$ cat src/rtl/arb_rr_hold.sv
// N-way round-robin arbiter with multi-cycle grant ownership, a hold limit
// enforced only under contention, and a one-cycle zero-grant turnaround between owners.
module arb_rr_hold #(
  parameter  int N        = 4,
  parameter  int MAX_HOLD = 8,
  localparam int ID_W     = $clog2(N),
  localparam int HOLD_W   = $clog2(MAX_HOLD + 1)
) (
  input  logic              clk,
  input  logic              rst,
  input  logic [N-1:0]      request,
  output logic [N-1:0]      grant,
  output logic              grant_valid,
  output logic [ID_W-1:0]   grant_id,
  output logic              preempt,
  output logic [HOLD_W-1:0] hold_cnt
);

  localparam logic [1:0] S_IDLE  = 2'd0;
  localparam logic [1:0] S_GRANT = 2'd1;
  localparam logic [1:0] S_TURN  = 2'd2;

  logic [1:0]        state_q,   state_d;
  logic [ID_W-1:0]   ptr_q,     ptr_d;
  logic [N-1:0]      grant_q,   grant_d;
  logic              gvalid_q,  gvalid_d;
  logic [ID_W-1:0]   gid_q,     gid_d;
  logic              preempt_q, preempt_d;
  logic [HOLD_W-1:0] hold_q,    hold_d;

  logic              win_found;
  logic [ID_W-1:0]   win_idx;
  logic [ID_W-1:0]   ptr_after;
  logic              at_limit;
  logic              contended;

  // Circular scan starting at ptr; the first requester encountered wins.
  always_comb begin
    int idx;
    win_found = 1'b0;
    win_idx   = '0;
    idx       = 0;
    for (int k = 0; k < N; k++) begin
      idx = int'(ptr_q) + k;
      if (idx >= N) idx = idx - N;
      if (!win_found && request[idx]) begin
        win_found = 1'b1;
        win_idx   = ID_W'(idx);
      end
    end
  end

  assign ptr_after = (gid_q == ID_W'(N - 1)) ? '0 : gid_q + ID_W'(1);
  assign at_limit  = (hold_q == HOLD_W'(MAX_HOLD));
  assign contended = |(request & ~grant_q);

  always_comb begin
    state_d   = state_q;
    ptr_d     = ptr_q;
    grant_d   = grant_q;
    gid_d     = gid_q;
    hold_d    = hold_q;
    preempt_d = 1'b0;
    case (state_q)
      S_GRANT: begin
        // A voluntary release takes precedence over preemption on the same edge.
        if (!request[gid_q]) begin
          grant_d = '0;
          ptr_d   = ptr_after;
          hold_d  = '0;
          state_d = S_TURN;
        end else if (at_limit && contended) begin
          grant_d   = '0;
          ptr_d     = ptr_after;
          hold_d    = '0;
          preempt_d = 1'b1;
          state_d   = S_TURN;
        end else if (!at_limit) begin
          hold_d = hold_q + HOLD_W'(1);
        end
      end
      default: begin
        // IDLE and TURN both arbitrate; TURN lasts one cycle by construction.
        grant_d = '0;
        hold_d  = '0;
        state_d = S_IDLE;
        if (win_found) begin
          grant_d[win_idx] = 1'b1;
          gid_d   = win_idx;
          hold_d  = HOLD_W'(1);
          state_d = S_GRANT;
        end
      end
    endcase
    gvalid_d = |grant_d;
  end

  always_ff @(posedge clk or negedge rst) begin
    if (!rst) begin
      state_q   <= S_IDLE;
      ptr_q     <= '0;
      grant_q   <= '0;
      gvalid_q  <= 1'b0;
      gid_q     <= '0;
      preempt_q <= 1'b0;
      hold_q    <= '0;
    end else begin
      state_q   <= state_d;
      ptr_q     <= ptr_d;
      grant_q   <= grant_d;
      gvalid_q  <= gvalid_d;
      gid_q     <= gid_d;
      preempt_q <= preempt_d;
      hold_q    <= hold_d;
    end
  end

  assign grant       = grant_q;
  assign grant_valid = gvalid_q;
  assign grant_id    = gid_q;
  assign preempt     = preempt_q;
  assign hold_cnt    = hold_q;

endmodule

$ cat config.mk
export PLATFORM = asap7
export DESIGN_NAME = arb_rr_hold
export DESIGN_NICKNAME = d
export VERILOG_FILES = /design/src/rtl/arb_rr_hold.sv
export SDC_FILE = /design/constraint.sdc
export NUM_CORES = 1
export LEC_CHECK = 0
export ABC_AREA = 1
export ABC_CLOCK_PERIOD_IN_PS = 580
export BUFFER_PORTS_ARGS = -buffer_cell BUFx2_ASAP7_75t_R
export CORE_ASPECT_RATIO = 1.2
export CORE_MARGIN = 1
export CORE_UTILIZATION = 45
export CORNER = TC
export CTS_CLUSTER_DIAMETER = 25
export CTS_CLUSTER_SIZE = 24
export DETAILED_ROUTE_END_ITERATION = 10
export PLACE_DENSITY = 0.76
export SETUP_SLACK_MARGIN = 5.0
export SLEW_MARGIN = 25
export SYNTH_ARGS = -nofsm -noshare
export SYNTH_HDL_FRONTEND = slang
export SYNTH_SLANG_ARGS = --single-unit
export TNS_END_PERCENT = 20
$ cat constraint.sdc
# times in ps, capacitances in fF
create_clock -name clk -period 580 [get_ports clk]
set_input_delay 29 -clock clk [delete_from_list [all_inputs] [get_ports clk]]
set_output_delay 29 -clock clk [all_outputs]
set_load 10 [all_outputs]
==> summary.txt, run 1 <==
Detailed routing
  – Vias/cell: 5.535
  – Antenna viol nets, final: 0
  – First DRT Iteration DRCs: 14
  – Vias: 1273
  – Routed wire length: 321 um
  – Routed length per instance: 1.396 um
  – DR pass1 iterations: 2
  – Remaining DRCs: 0

Final layout
  – Commonest non-fill, non-tap cells in the layout: BUFx2 (21), INVx1 (20), NAND2x1 (19)
  – Most common cell after layout, fill and taps aside: BUFx2
  – Share of layout cells above drive strength 1: 0.2978
  – Layout net count: 185
  – # diodes: 0
  – Area growth from synthesis to final layout: 17.90%

Place
  – DP Worst Slack: 175.5 ps
  – GPL Wtd Cong: 0.5522
  – PortBufs: 17
  – DP HPWL: 270.9 um

Status
  – Outcome: finished clean

Synth
  – Ys flop type: DFFASRHQNx1
  – Post-synthesis register bit count: 16
  – Cell area after synthesis: 18.98 sq um
  – Seq/Total Area, Yosys: 0.3195
  – Syn avg cell area: 0.1318 sq um
  – Asr flop ratio synth: 1.000
  – Ys Warns: 1
  – Cell count after synthesis: 144
  – Synth unique cells: 29

Global routing
  – All-Layer GR Usage: 0.06074
  – Largest net degree at the start of global routing: 17
  – First-pass GRT wire length: 530 um
  – Vias in the first global route: 1230
  – GRT Residual Overflow: 0

Die
  – Num rows: 26
  – Die footprint: 72.27 sq um
  – Initial Util: 0.4594
  – Io pins: 18
  – Die X: 7.929 um
  – Die height: 9.115 um
  – Placeable Area: 41.32 sq um

Timing
  – Hold Vio Cnt, Final: 0
  – RSZ-0062 raised after global routing: false
  – Clock Skews: 3.961 ps
  – Achievable Freq: 2465 MHz
  – Max-slew violations: 0
  – Count of final setup violators: 0
  – Tightest Pin Transition: 211.5 ps
  – Final setup margin: 174.4 ps
  – Hold Slack: 0.6105 ps
  – Final min period: 405.6 ps
  – Slew headroom: 0.3390
  – Crit share post-route: 0.6994
  – Setup TNS: 0 ps

Flow run
  – Max cap viols: 0

Power and ir drop
  – Pleak: 0.01403 uW
  – Peak supply drop: 0.004936 V
  – Total Power: 306.6 uW
  – Pwr Density: 13700 nW/um^2

Critical path
  – Crit path max fanout: 15
  – Critical Path AT: 436 ps
  – Crit Path Category: register to register
  – Worst setup SP type: register
  – Data required, critical path: 610 ps
  – Kind of end point of the critical path: register

Clocking
  – CTS Root Cell: BUFx2
  – H-Tree Depth: 1
  – CTS tree: done
  – Clock Path Buffers: 2
  – Resized Gates After CTS: 0
  – Worst-Skew Late Latency: 44 ps
  – CTS Buf Count: 3
  – Clk sink count: 16
  – CTS clk-pin slew, worst paths: 29 ps

Worst hold path
  – HP Class: primary input to async pin
worst max-delay path, cell delays in order, from the launching register on:
cell and delay (ps):
DFFASRHQNx1 145, INVx4 43, NAND2x1 22, AOI21x1 32, INVx2 18, NAND2x1 16, OAI21x1 12, NAND2x1 26
NAND3x1 20, OAI21x1 26, NOR2x2 16, NAND2x2 13
registers in the layout, indices dropped and copies added, names as in the netlist:
signal and flops:
preempt 1, hold_cnt 4, state_q 2, ptr_q 2, grant 4, grant_valid 1, grant_id 2
area by class of cell:
| class | instances | area (sq um) |
|---|---|---|
| flip-flops and latches | 16 | 6.065 |
| tie cells | 16 | 0.6998 |
| fillers | 221 | 18.94 |
| repair buffers | 18 | 1.312 |
| clock buffers | 4 | 0.3937 |
| well taps | 52 | 1.516 |
| multi-input cells | 101 | 11.31 |
| inverters | 23 | 1.079 |
metal layers:
metal	share of wire	wire length (um)	track usage
M6	0	0	0
M7	0	0	0
M5	0.028	9	0.02083
M3	0.54	173	0.1306
M4	0.075	24	0.01852
M2	0.36	114	0.1239
per-stage QoR:
step	cells	utilization	cell area [sq um]
2_1_floorplan	159	-	19.64
3_3_place_gp	225	0.5303	21.91
5_1_grt	230	0.5416	22.38
4_1_cts	230	0.5416	22.38
3_5_place_dp	225	0.5303	21.91
6_report	230	0.5416	22.38
synth_stat cells, drive strengths merged (2+ instances only):
library cell	count	area, sq um
NOR2	27	2.887
NAND2	24	2.391
INV	23	1.079
DFFASRHQN	16	6.065
OAI21	13	1.516
AO21	6	0.5249
AND2	5	0.4957
AND3	5	0.5540
AOI21	5	0.5832
BUF	3	0.4811
OA21	3	0.3062
XOR2	3	0.4957
AO22	2	0.2624
NAND3	2	0.3208
NOR3	2	0.3208
where the power goes:
part	internal [uW]	leakage, uW	switching, uW
Clock	11.1	0.000443	10.1
Sequential	47.5	0.00261	17.9
Combinational	77.5	0.0110	142
Total	136	0.0140	170
worst paths after layout:
path / startpoint / endpoint / slack [ps] / cells past startpoint
worst max register to register: ptr_q[0] / grant_valid / 174 / 11
worst min-delay path: rst / preempt / 0.6 / 2
min in group clk: request[0] / hold_cnt[3] / 36 / 4
worst max-delay path: ptr_q[0] / grant_valid / 174 / 11
max in group asynchronous: rst / grant[0] / 556 / 2
worst min register to register: grant[1] / grant[1] / 80 / 3
cells by family after synthesis:
logic type	share of synthesized area
AOI/OAI and AO/OA	0.1943
and+or+nand+nor	0.3671
xor gates and xnor gates	0.03456
DFF	0.3195
other	0.002304
buffers and inverters	0.08218
timing repair:
item                      CTS  global route
setup buffers               0             0
hold endpoints to repair   16             0
hold buffers                1             0
Power figures use the tool's default switching activity.
==> run 2: changes to the inputs <==
Settings changed: ABC_CLOCK_PERIOD_IN_PS 580 to 410.
Clock period 580 ps to 410 ps, I/O delays scaled along.
==> run 2 against run 1 <==
Against the previous run:
- sequential cell count did not move
- core utilization rose by 0.39 points
- routed wire length rose by 2.8%
- hold slack improved by 7.0 ps
- critical path type unchanged
==> summary.txt, run 2 (same netlist as run 1, synthesis figures left out) <==
Status
  – Outcome: finished clean

Global routing
  – GRT Residual Overflow: 0 (unchanged)
  – Vias in the first global route: 1243 (+1.1%)
  – Largest net degree at the start of global routing: 17 (unchanged)
  – All-Layer GR Usage: 0.06304 (+0.002295)
  – First-pass GRT wire length: 544 um (+2.6%)

Timing
  – Clock Skews: 4.115 ps (+0.1545 ps)
  – Setup TNS: 0 ps (unchanged)
  – Slew headroom: 0.7666 (+0.4276)
  – Achievable Freq: 2929 MHz (+19%)
  – RSZ-0062 raised after global routing: false
  – Final min period: 341.5 ps (-64.17 ps)
  – Tightest Pin Transition: 74.68 ps (-136.8 ps)
  – Max-slew violations: 0 (unchanged)
  – Hold Vio Cnt, Final: 0 (unchanged)
  – Count of final setup violators: 0 (unchanged)
  – Crit share post-route: 0.8328 (+0.1335)

Detailed routing
  – Routed length per instance: 1.422 um (+1.9%)
  – Remaining DRCs: 0 (unchanged)
  – WL M2: 113 um (-0.88%)
  – First DRT Iteration DRCs: 14 (unchanged)
  – Antenna viol nets, final: 0 (unchanged)
  – Vias/cell: 5.435 (-1.8%)
  – WL M3: 181 um (+4.6%)
  – Vias: 1261 (-0.94%)
  – Routed wire length: 330 um (+2.8%)
  – M4 routed WL: 22 um (-8.3%)
  – DR pass1 iterations: 2 (unchanged)

Die
  – Io pins: 18 (unchanged)
  – Initial Util: 0.4594 (unchanged)
  – Num rows: 26 (unchanged)
  – Die footprint: 72.27 sq um (unchanged)
  – Die height: 9.115 um (unchanged)
  – Placeable Area: 41.32 sq um (unchanged)
  – Die X: 7.929 um (unchanged)

Critical path
  – Crit Path Category: register to register
  – Worst reg2reg endpoint: grant_valid
  – Critical Path AT: 373 ps (-62 ps)
  – R2r setup slk: 69 ps (-106 ps)
  – R2R cell count: 12 (+1)
  – Worst setup SP type: register
  – Data required, critical path: 442 ps (-168 ps)
  – Kind of end point of the critical path: register
  – Worst R2R Start: ptr_q[0]
  – Crit path max fanout: 15 (unchanged)

Clocking
  – CTS clk-pin slew, worst paths: 29 ps (about the same)
  – Resized Gates After CTS: 0 (unchanged)
  – Setup Buffers After CTS: 0 (unchanged)
  – H-Tree Depth: 1 (unchanged)
  – CTS Buf Count: 3 (unchanged)
  – CTS Root Cell: BUFx2
  – Worst-Skew Late Latency: 45 ps (about the same)
  – Clock Path Buffers: 2 (unchanged)
  – Clk sink count: 16 (unchanged)
  – CTS tree: done
  – # hold bufs at CTS: 2 (+1)

Final layout
  – Share of layout cells above drive strength 1: 0.3056 (+0.007803)
  – Commonest non-fill, non-tap cells in the layout: BUFx2 (22), INVx1 (20), NAND2x1 (19)
  – Layout net count: 187 (+1.1%)
  – Most common cell after layout, fill and taps aside: BUFx2
  – Layout Utilization: 0.5455 (+0.003882)
  – # diodes: 0 (unchanged)
  – Area growth from synthesis to final layout: 18.74%

Power and ir drop
  – Pint: 192.3 uW (+41%)
  – Flop pwr share: 0.188 (-0.025)
  – Net Sw Power: 243.4 uW (+43%)
  – Pleak: 0.01421 uW (+1.3%)
  – Gate power share: 0.743 (+0.025)
  – Pwr Density: 19330 nW/um^2 (+41%)
  – Peak supply drop: 0.006450 V (+31%)
  – Clock group share of total power: 0.070 (about the same)
  – Switching portion of total power: 0.5586 (+0.002573)

Place
  – GPL Wtd Cong: 0.5429 (-1.7%)
  – PortBufs: 17 (unchanged)
  – DP HPWL: 283.5 um (+4.7%)

Worst hold path
  – HP Class: primary input to async pin

Flow run
  – Max cap viols: 0 (unchanged)
run 2: cell count changes in the layout (fill, tap and decap cells not counted):
cell   before  now
BUFx3       0    1
BUFx2      21   22
run 2: final cells by class:
type,instances,area (sq um)
Timing Repair Buffer,20,1.473
Tie cell,16,0.6998
Sequential cell,16,6.065
Fill cell,225,18.78
Tap cell,52,1.516
Multi-Input combinational cell,101,11.31
Clock buffer,4,0.3937
Inverter,23,1.079
run 2: how the worst max path moves through the flow:
stage	startpoint	end	cells past startpoint
6_report	ptr_q[0]	grant_valid	12
5_1_grt	ptr_q[0]	grant_valid	12
3_3_place_gp	ptr_q[0]	grant_valid	12
4_1_cts	ptr_q[0]	grant_valid	12
3_5_place_dp	ptr_q[0]	grant_valid	12
2_1_floorplan	grant_id[0]	grant_valid	9
run 2: power groups by stage:
| stage | Clock [uW] | Combinational (uW) | Sequential, uW |
|---|---|---|---|
| after global placement | 0 | 320 | 82.8 |
| after CTS | 30.7 | 325 | 82.1 |
| final | 30.4 | 324 | 81.8 |
| after floorplan | 0 | 296 | 81.2 |
| after detailed placement | 0 | 324 | 83.5 |
| after global routing | 32.2 | 336 | 82.9 |
run 2: worst max-delay path: stages (launching register included):
cell	delay [ps]
DFFASRHQNx1	60
BUFx3	45
INVx4	27
NAND2x1	18
AOI21x1	33
INVx2	18
NAND2x1	16
OAI21x1	11
NAND2x1	21
NAND3x1	19
OAI21x1	26
NOR2x2	16
NAND2x2	13
run 2: stage by stage:
step / std cells / area (sq um) / setup WS [ps] / hold slack [ps] / total power [uW]
global placement: 226 / 22.00 / 78.16 / 30.78 / 402.7
finish: 232 / 22.54 / 68.54 / 7.605 / 435.8
detailed placement: 226 / 22.00 / 71.78 / 31.17 / 407.3
floorplan: 159 / 19.64 / 87.21 / -0.6627 / 377.2
global route: 232 / 22.54 / 59.06 / 7.231 / 451.4
CTS: 232 / 22.54 / 70.17 / 8.520 / 437.9
run 2: metal layers:
layer,track usage,share of wire,up-vias
M1,-,-,504
M2,0.1188,0.34,691
M3,0.1451,0.55,51
M4,0.01553,0.067,15
M5,0.02328,0.036,0
M6,0,0,0
M7,0,0,-
==> run 3: changes to the inputs <==
Settings changed: ABC_CLOCK_PERIOD_IN_PS 410 to 354.
Clock period 410 ps to 354 ps, I/O delays scaled along.
==> run 3 against run 2 <==
Against the previous run:
- register-to-register slack got worse by 43 ps
- clock power rose by 15%
- sequential power rose by 16%
- final cell count did not move
- hold slack got worse by 3.6 ps
- die area did not move
- first-iteration DRC count rose to 2.6 times the previous value
- global-route usage fell by 0.22 points
- count of clock-buffer cells in the layout did not move
- sequential cell count did not move
- via count fell by 2.4%
- routed wire length fell by 3.3%
- largest power group unchanged
==> summary.txt, run 3 (same netlist as run 1, synthesis figures left out) <==
Status
  – Outcome: finished clean

Critical path
  – Worst R2R Start: ptr_q[0]
  – R2R cell count: 12 (unchanged)
  – Worst setup SP type: register
  – Kind of end point of the critical path: register
  – Crit path max fanout: 15 (unchanged)
  – Most used cell, CP: NAND2x1
  – CP max-delay cell: DFFASRHQNx1
  – Data required, critical path: 382 ps (-60 ps)
  – Crit path cell chain: BUFx6f, INVx4, NAND2x1, AOI21x1, INVx2, NAND2x1, OAI21x1, NAND2x1, NAND3x1, OAI21x1, NOR2x2, NAND2x2
  – Critical Path AT: 356 ps (-17 ps)
  – Crit Path Category: register to register
  – Crit-path leading delay family: simple AND/OR/NAND/NOR gates
  – Crit-path max cell delay: 65 ps (+5 ps)
  – WP buf/inv: 3 (unchanged)
  – R2r setup slk: 26 ps (-43 ps)
  – Worst reg2reg endpoint: grant_valid

Timing
  – Final min period: 328.3 ps (-13.13 ps)
  – Crit share post-route: 0.9275 (+0.09466)
  – Tightest Pin Transition: 68.52 ps (-6.157 ps)
  – Setup TNS: 0 ps (unchanged)
  – Hold Vio Cnt, Final: 0 (unchanged)
  – Clock Skews: 3.609 ps (-0.5063 ps)
  – Count of final setup violators: 0 (unchanged)
  – Max-slew violations: 0 (unchanged)
  – Final setup margin: 25.67 ps (-42.87 ps)
  – RSZ-0062 raised after global routing: false
  – Hold Slack: 3.989 ps (-3.616 ps)
  – Slew headroom: 0.7859 (+0.01924)
  – Achievable Freq: 3046 MHz (+4.0%)

Clocking
  – CTS Buf Count: 3 (unchanged)
  – H-Tree Depth: 1 (unchanged)
  – CTS tree: done
  – Resized Gates After CTS: 0 (unchanged)
  – Worst-Skew Late Latency: 44 ps (about the same)
  – Clk sink count: 16 (unchanged)
  – CTS clk-pin slew, worst paths: 29 ps (about the same)
  – # hold bufs at CTS: 2 (unchanged)
  – Clock Path Buffers: 2 (unchanged)
  – CTS Root Cell: BUFx2
  – Setup Buffers After CTS: 0 (unchanged)

Detailed routing
  – Remaining DRCs: 0 (unchanged)
  – Routed length per instance: 1.375 um (-3.3%)
  – Antenna viol nets, final: 0 (unchanged)
  – DR pass1 iterations: 2 (unchanged)
  – Vias: 1231 (-2.4%)
  – First DRT Iteration DRCs: 36 (+22)
  – Routed wire length: 319 um (-3.3%)
  – Vias/cell: 5.306 (-2.4%)

Power and ir drop
  – Peak supply drop: 0.007974 V (+24%)
  – Pwr Density: 22330 nW/um^2 (+16%)
  – Pleak: 0.01433 uW (+0.83%)

Final layout
  – Area growth from synthesis to final layout: 19.05%
  – Layout net count: 187 (unchanged)
  – # diodes: 0 (unchanged)
  – Share of layout cells above drive strength 1: 0.3056 (unchanged)
  – Fin area: 22.60 sq um (+0.26%)
  – Commonest non-fill, non-tap cells in the layout: BUFx2 (22), INVx1 (20), NAND2x1 (19)
  – Most common cell after layout, fill and taps aside: BUFx2
  – Layout Utilization: 0.5469 (+0.001411)

Global routing
  – All-Layer GR Usage: 0.06085 (-0.002190)
  – Vias in the first global route: 1255 (+0.97%)
  – GRT Residual Overflow: 0 (unchanged)
  – First-pass GRT wire length: 534 um (-1.8%)
  – Largest net degree at the start of global routing: 17 (unchanged)

Die
  – Io pins: 18 (unchanged)
  – Die footprint: 72.27 sq um (unchanged)
  – Placeable Area: 41.32 sq um (unchanged)
  – Num rows: 26 (unchanged)
  – Initial Util: 0.4594 (unchanged)
  – Die X: 7.929 um (unchanged)
  – Die height: 9.115 um (unchanged)

Worst hold path
  – HP Class: primary input to async pin

Place
  – DP Worst Slack: 33.58 ps (-38.20 ps)
  – DP HPWL: 271.2 um (-4.3%)
  – Area after DPL: 22.06 sq um (+0.26%)
  – GPL Wtd Cong: 0.5482 (+0.98%)
  – PortBufs: 17 (unchanged)

Flow run
  – Max cap viols: 0 (unchanged)
run 3: stage by stage:
stage	std cells	power, uW
finish	232	504.7
global route	232	524.9
CTS	232	506.7
detailed placement	226	471.5
global placement	226	468.5
floorplan	159	436.9
run 3: worst min-delay path: stages:
cell	delay [ps]
BUFx2	13
BUFx2	16
BUFx2	38
run 3: where the power goes:
part           switching [uW]  leakage [uW]  internal [uW]
Combinational             246        0.0113            128
Sequential               17.4       0.00261           77.8
Clock                    16.9      0.000443           18.2
Total                     281        0.0143            224
run 3: per-layer routing:
metal / track usage / wire length (um)
M5: 0.01471 / 8
M2: 0.1212 / 112
M7: 0 / 0
M3: 0.1364 / 173
M6: 0 / 0
M4: 0.02031 / 24
run 3: final cells by class:
class / count / area, sq um
Fill cell: 225 / 18.72
Multi-Input combinational cell: 101 / 11.31
Sequential cell: 16 / 6.065
Timing Repair Buffer: 20 / 1.531
Tap cell: 52 / 1.516
Inverter: 23 / 1.079
Tie cell: 16 / 0.6998
Clock buffer: 4 / 0.3937
run 3: worst max-delay path by stage:
stage | from | end | cells past startpoint
after floorplan | grant_id[0] | grant_valid | 9
after global placement | ptr_q[0] | grant_valid | 12
after detailed placement | ptr_q[0] | grant_valid | 12
after CTS | ptr_q[0] | grant_valid | 12
after global routing | ptr_q[0] | grant_valid | 12
final | ptr_q[0] | grant_valid | 12
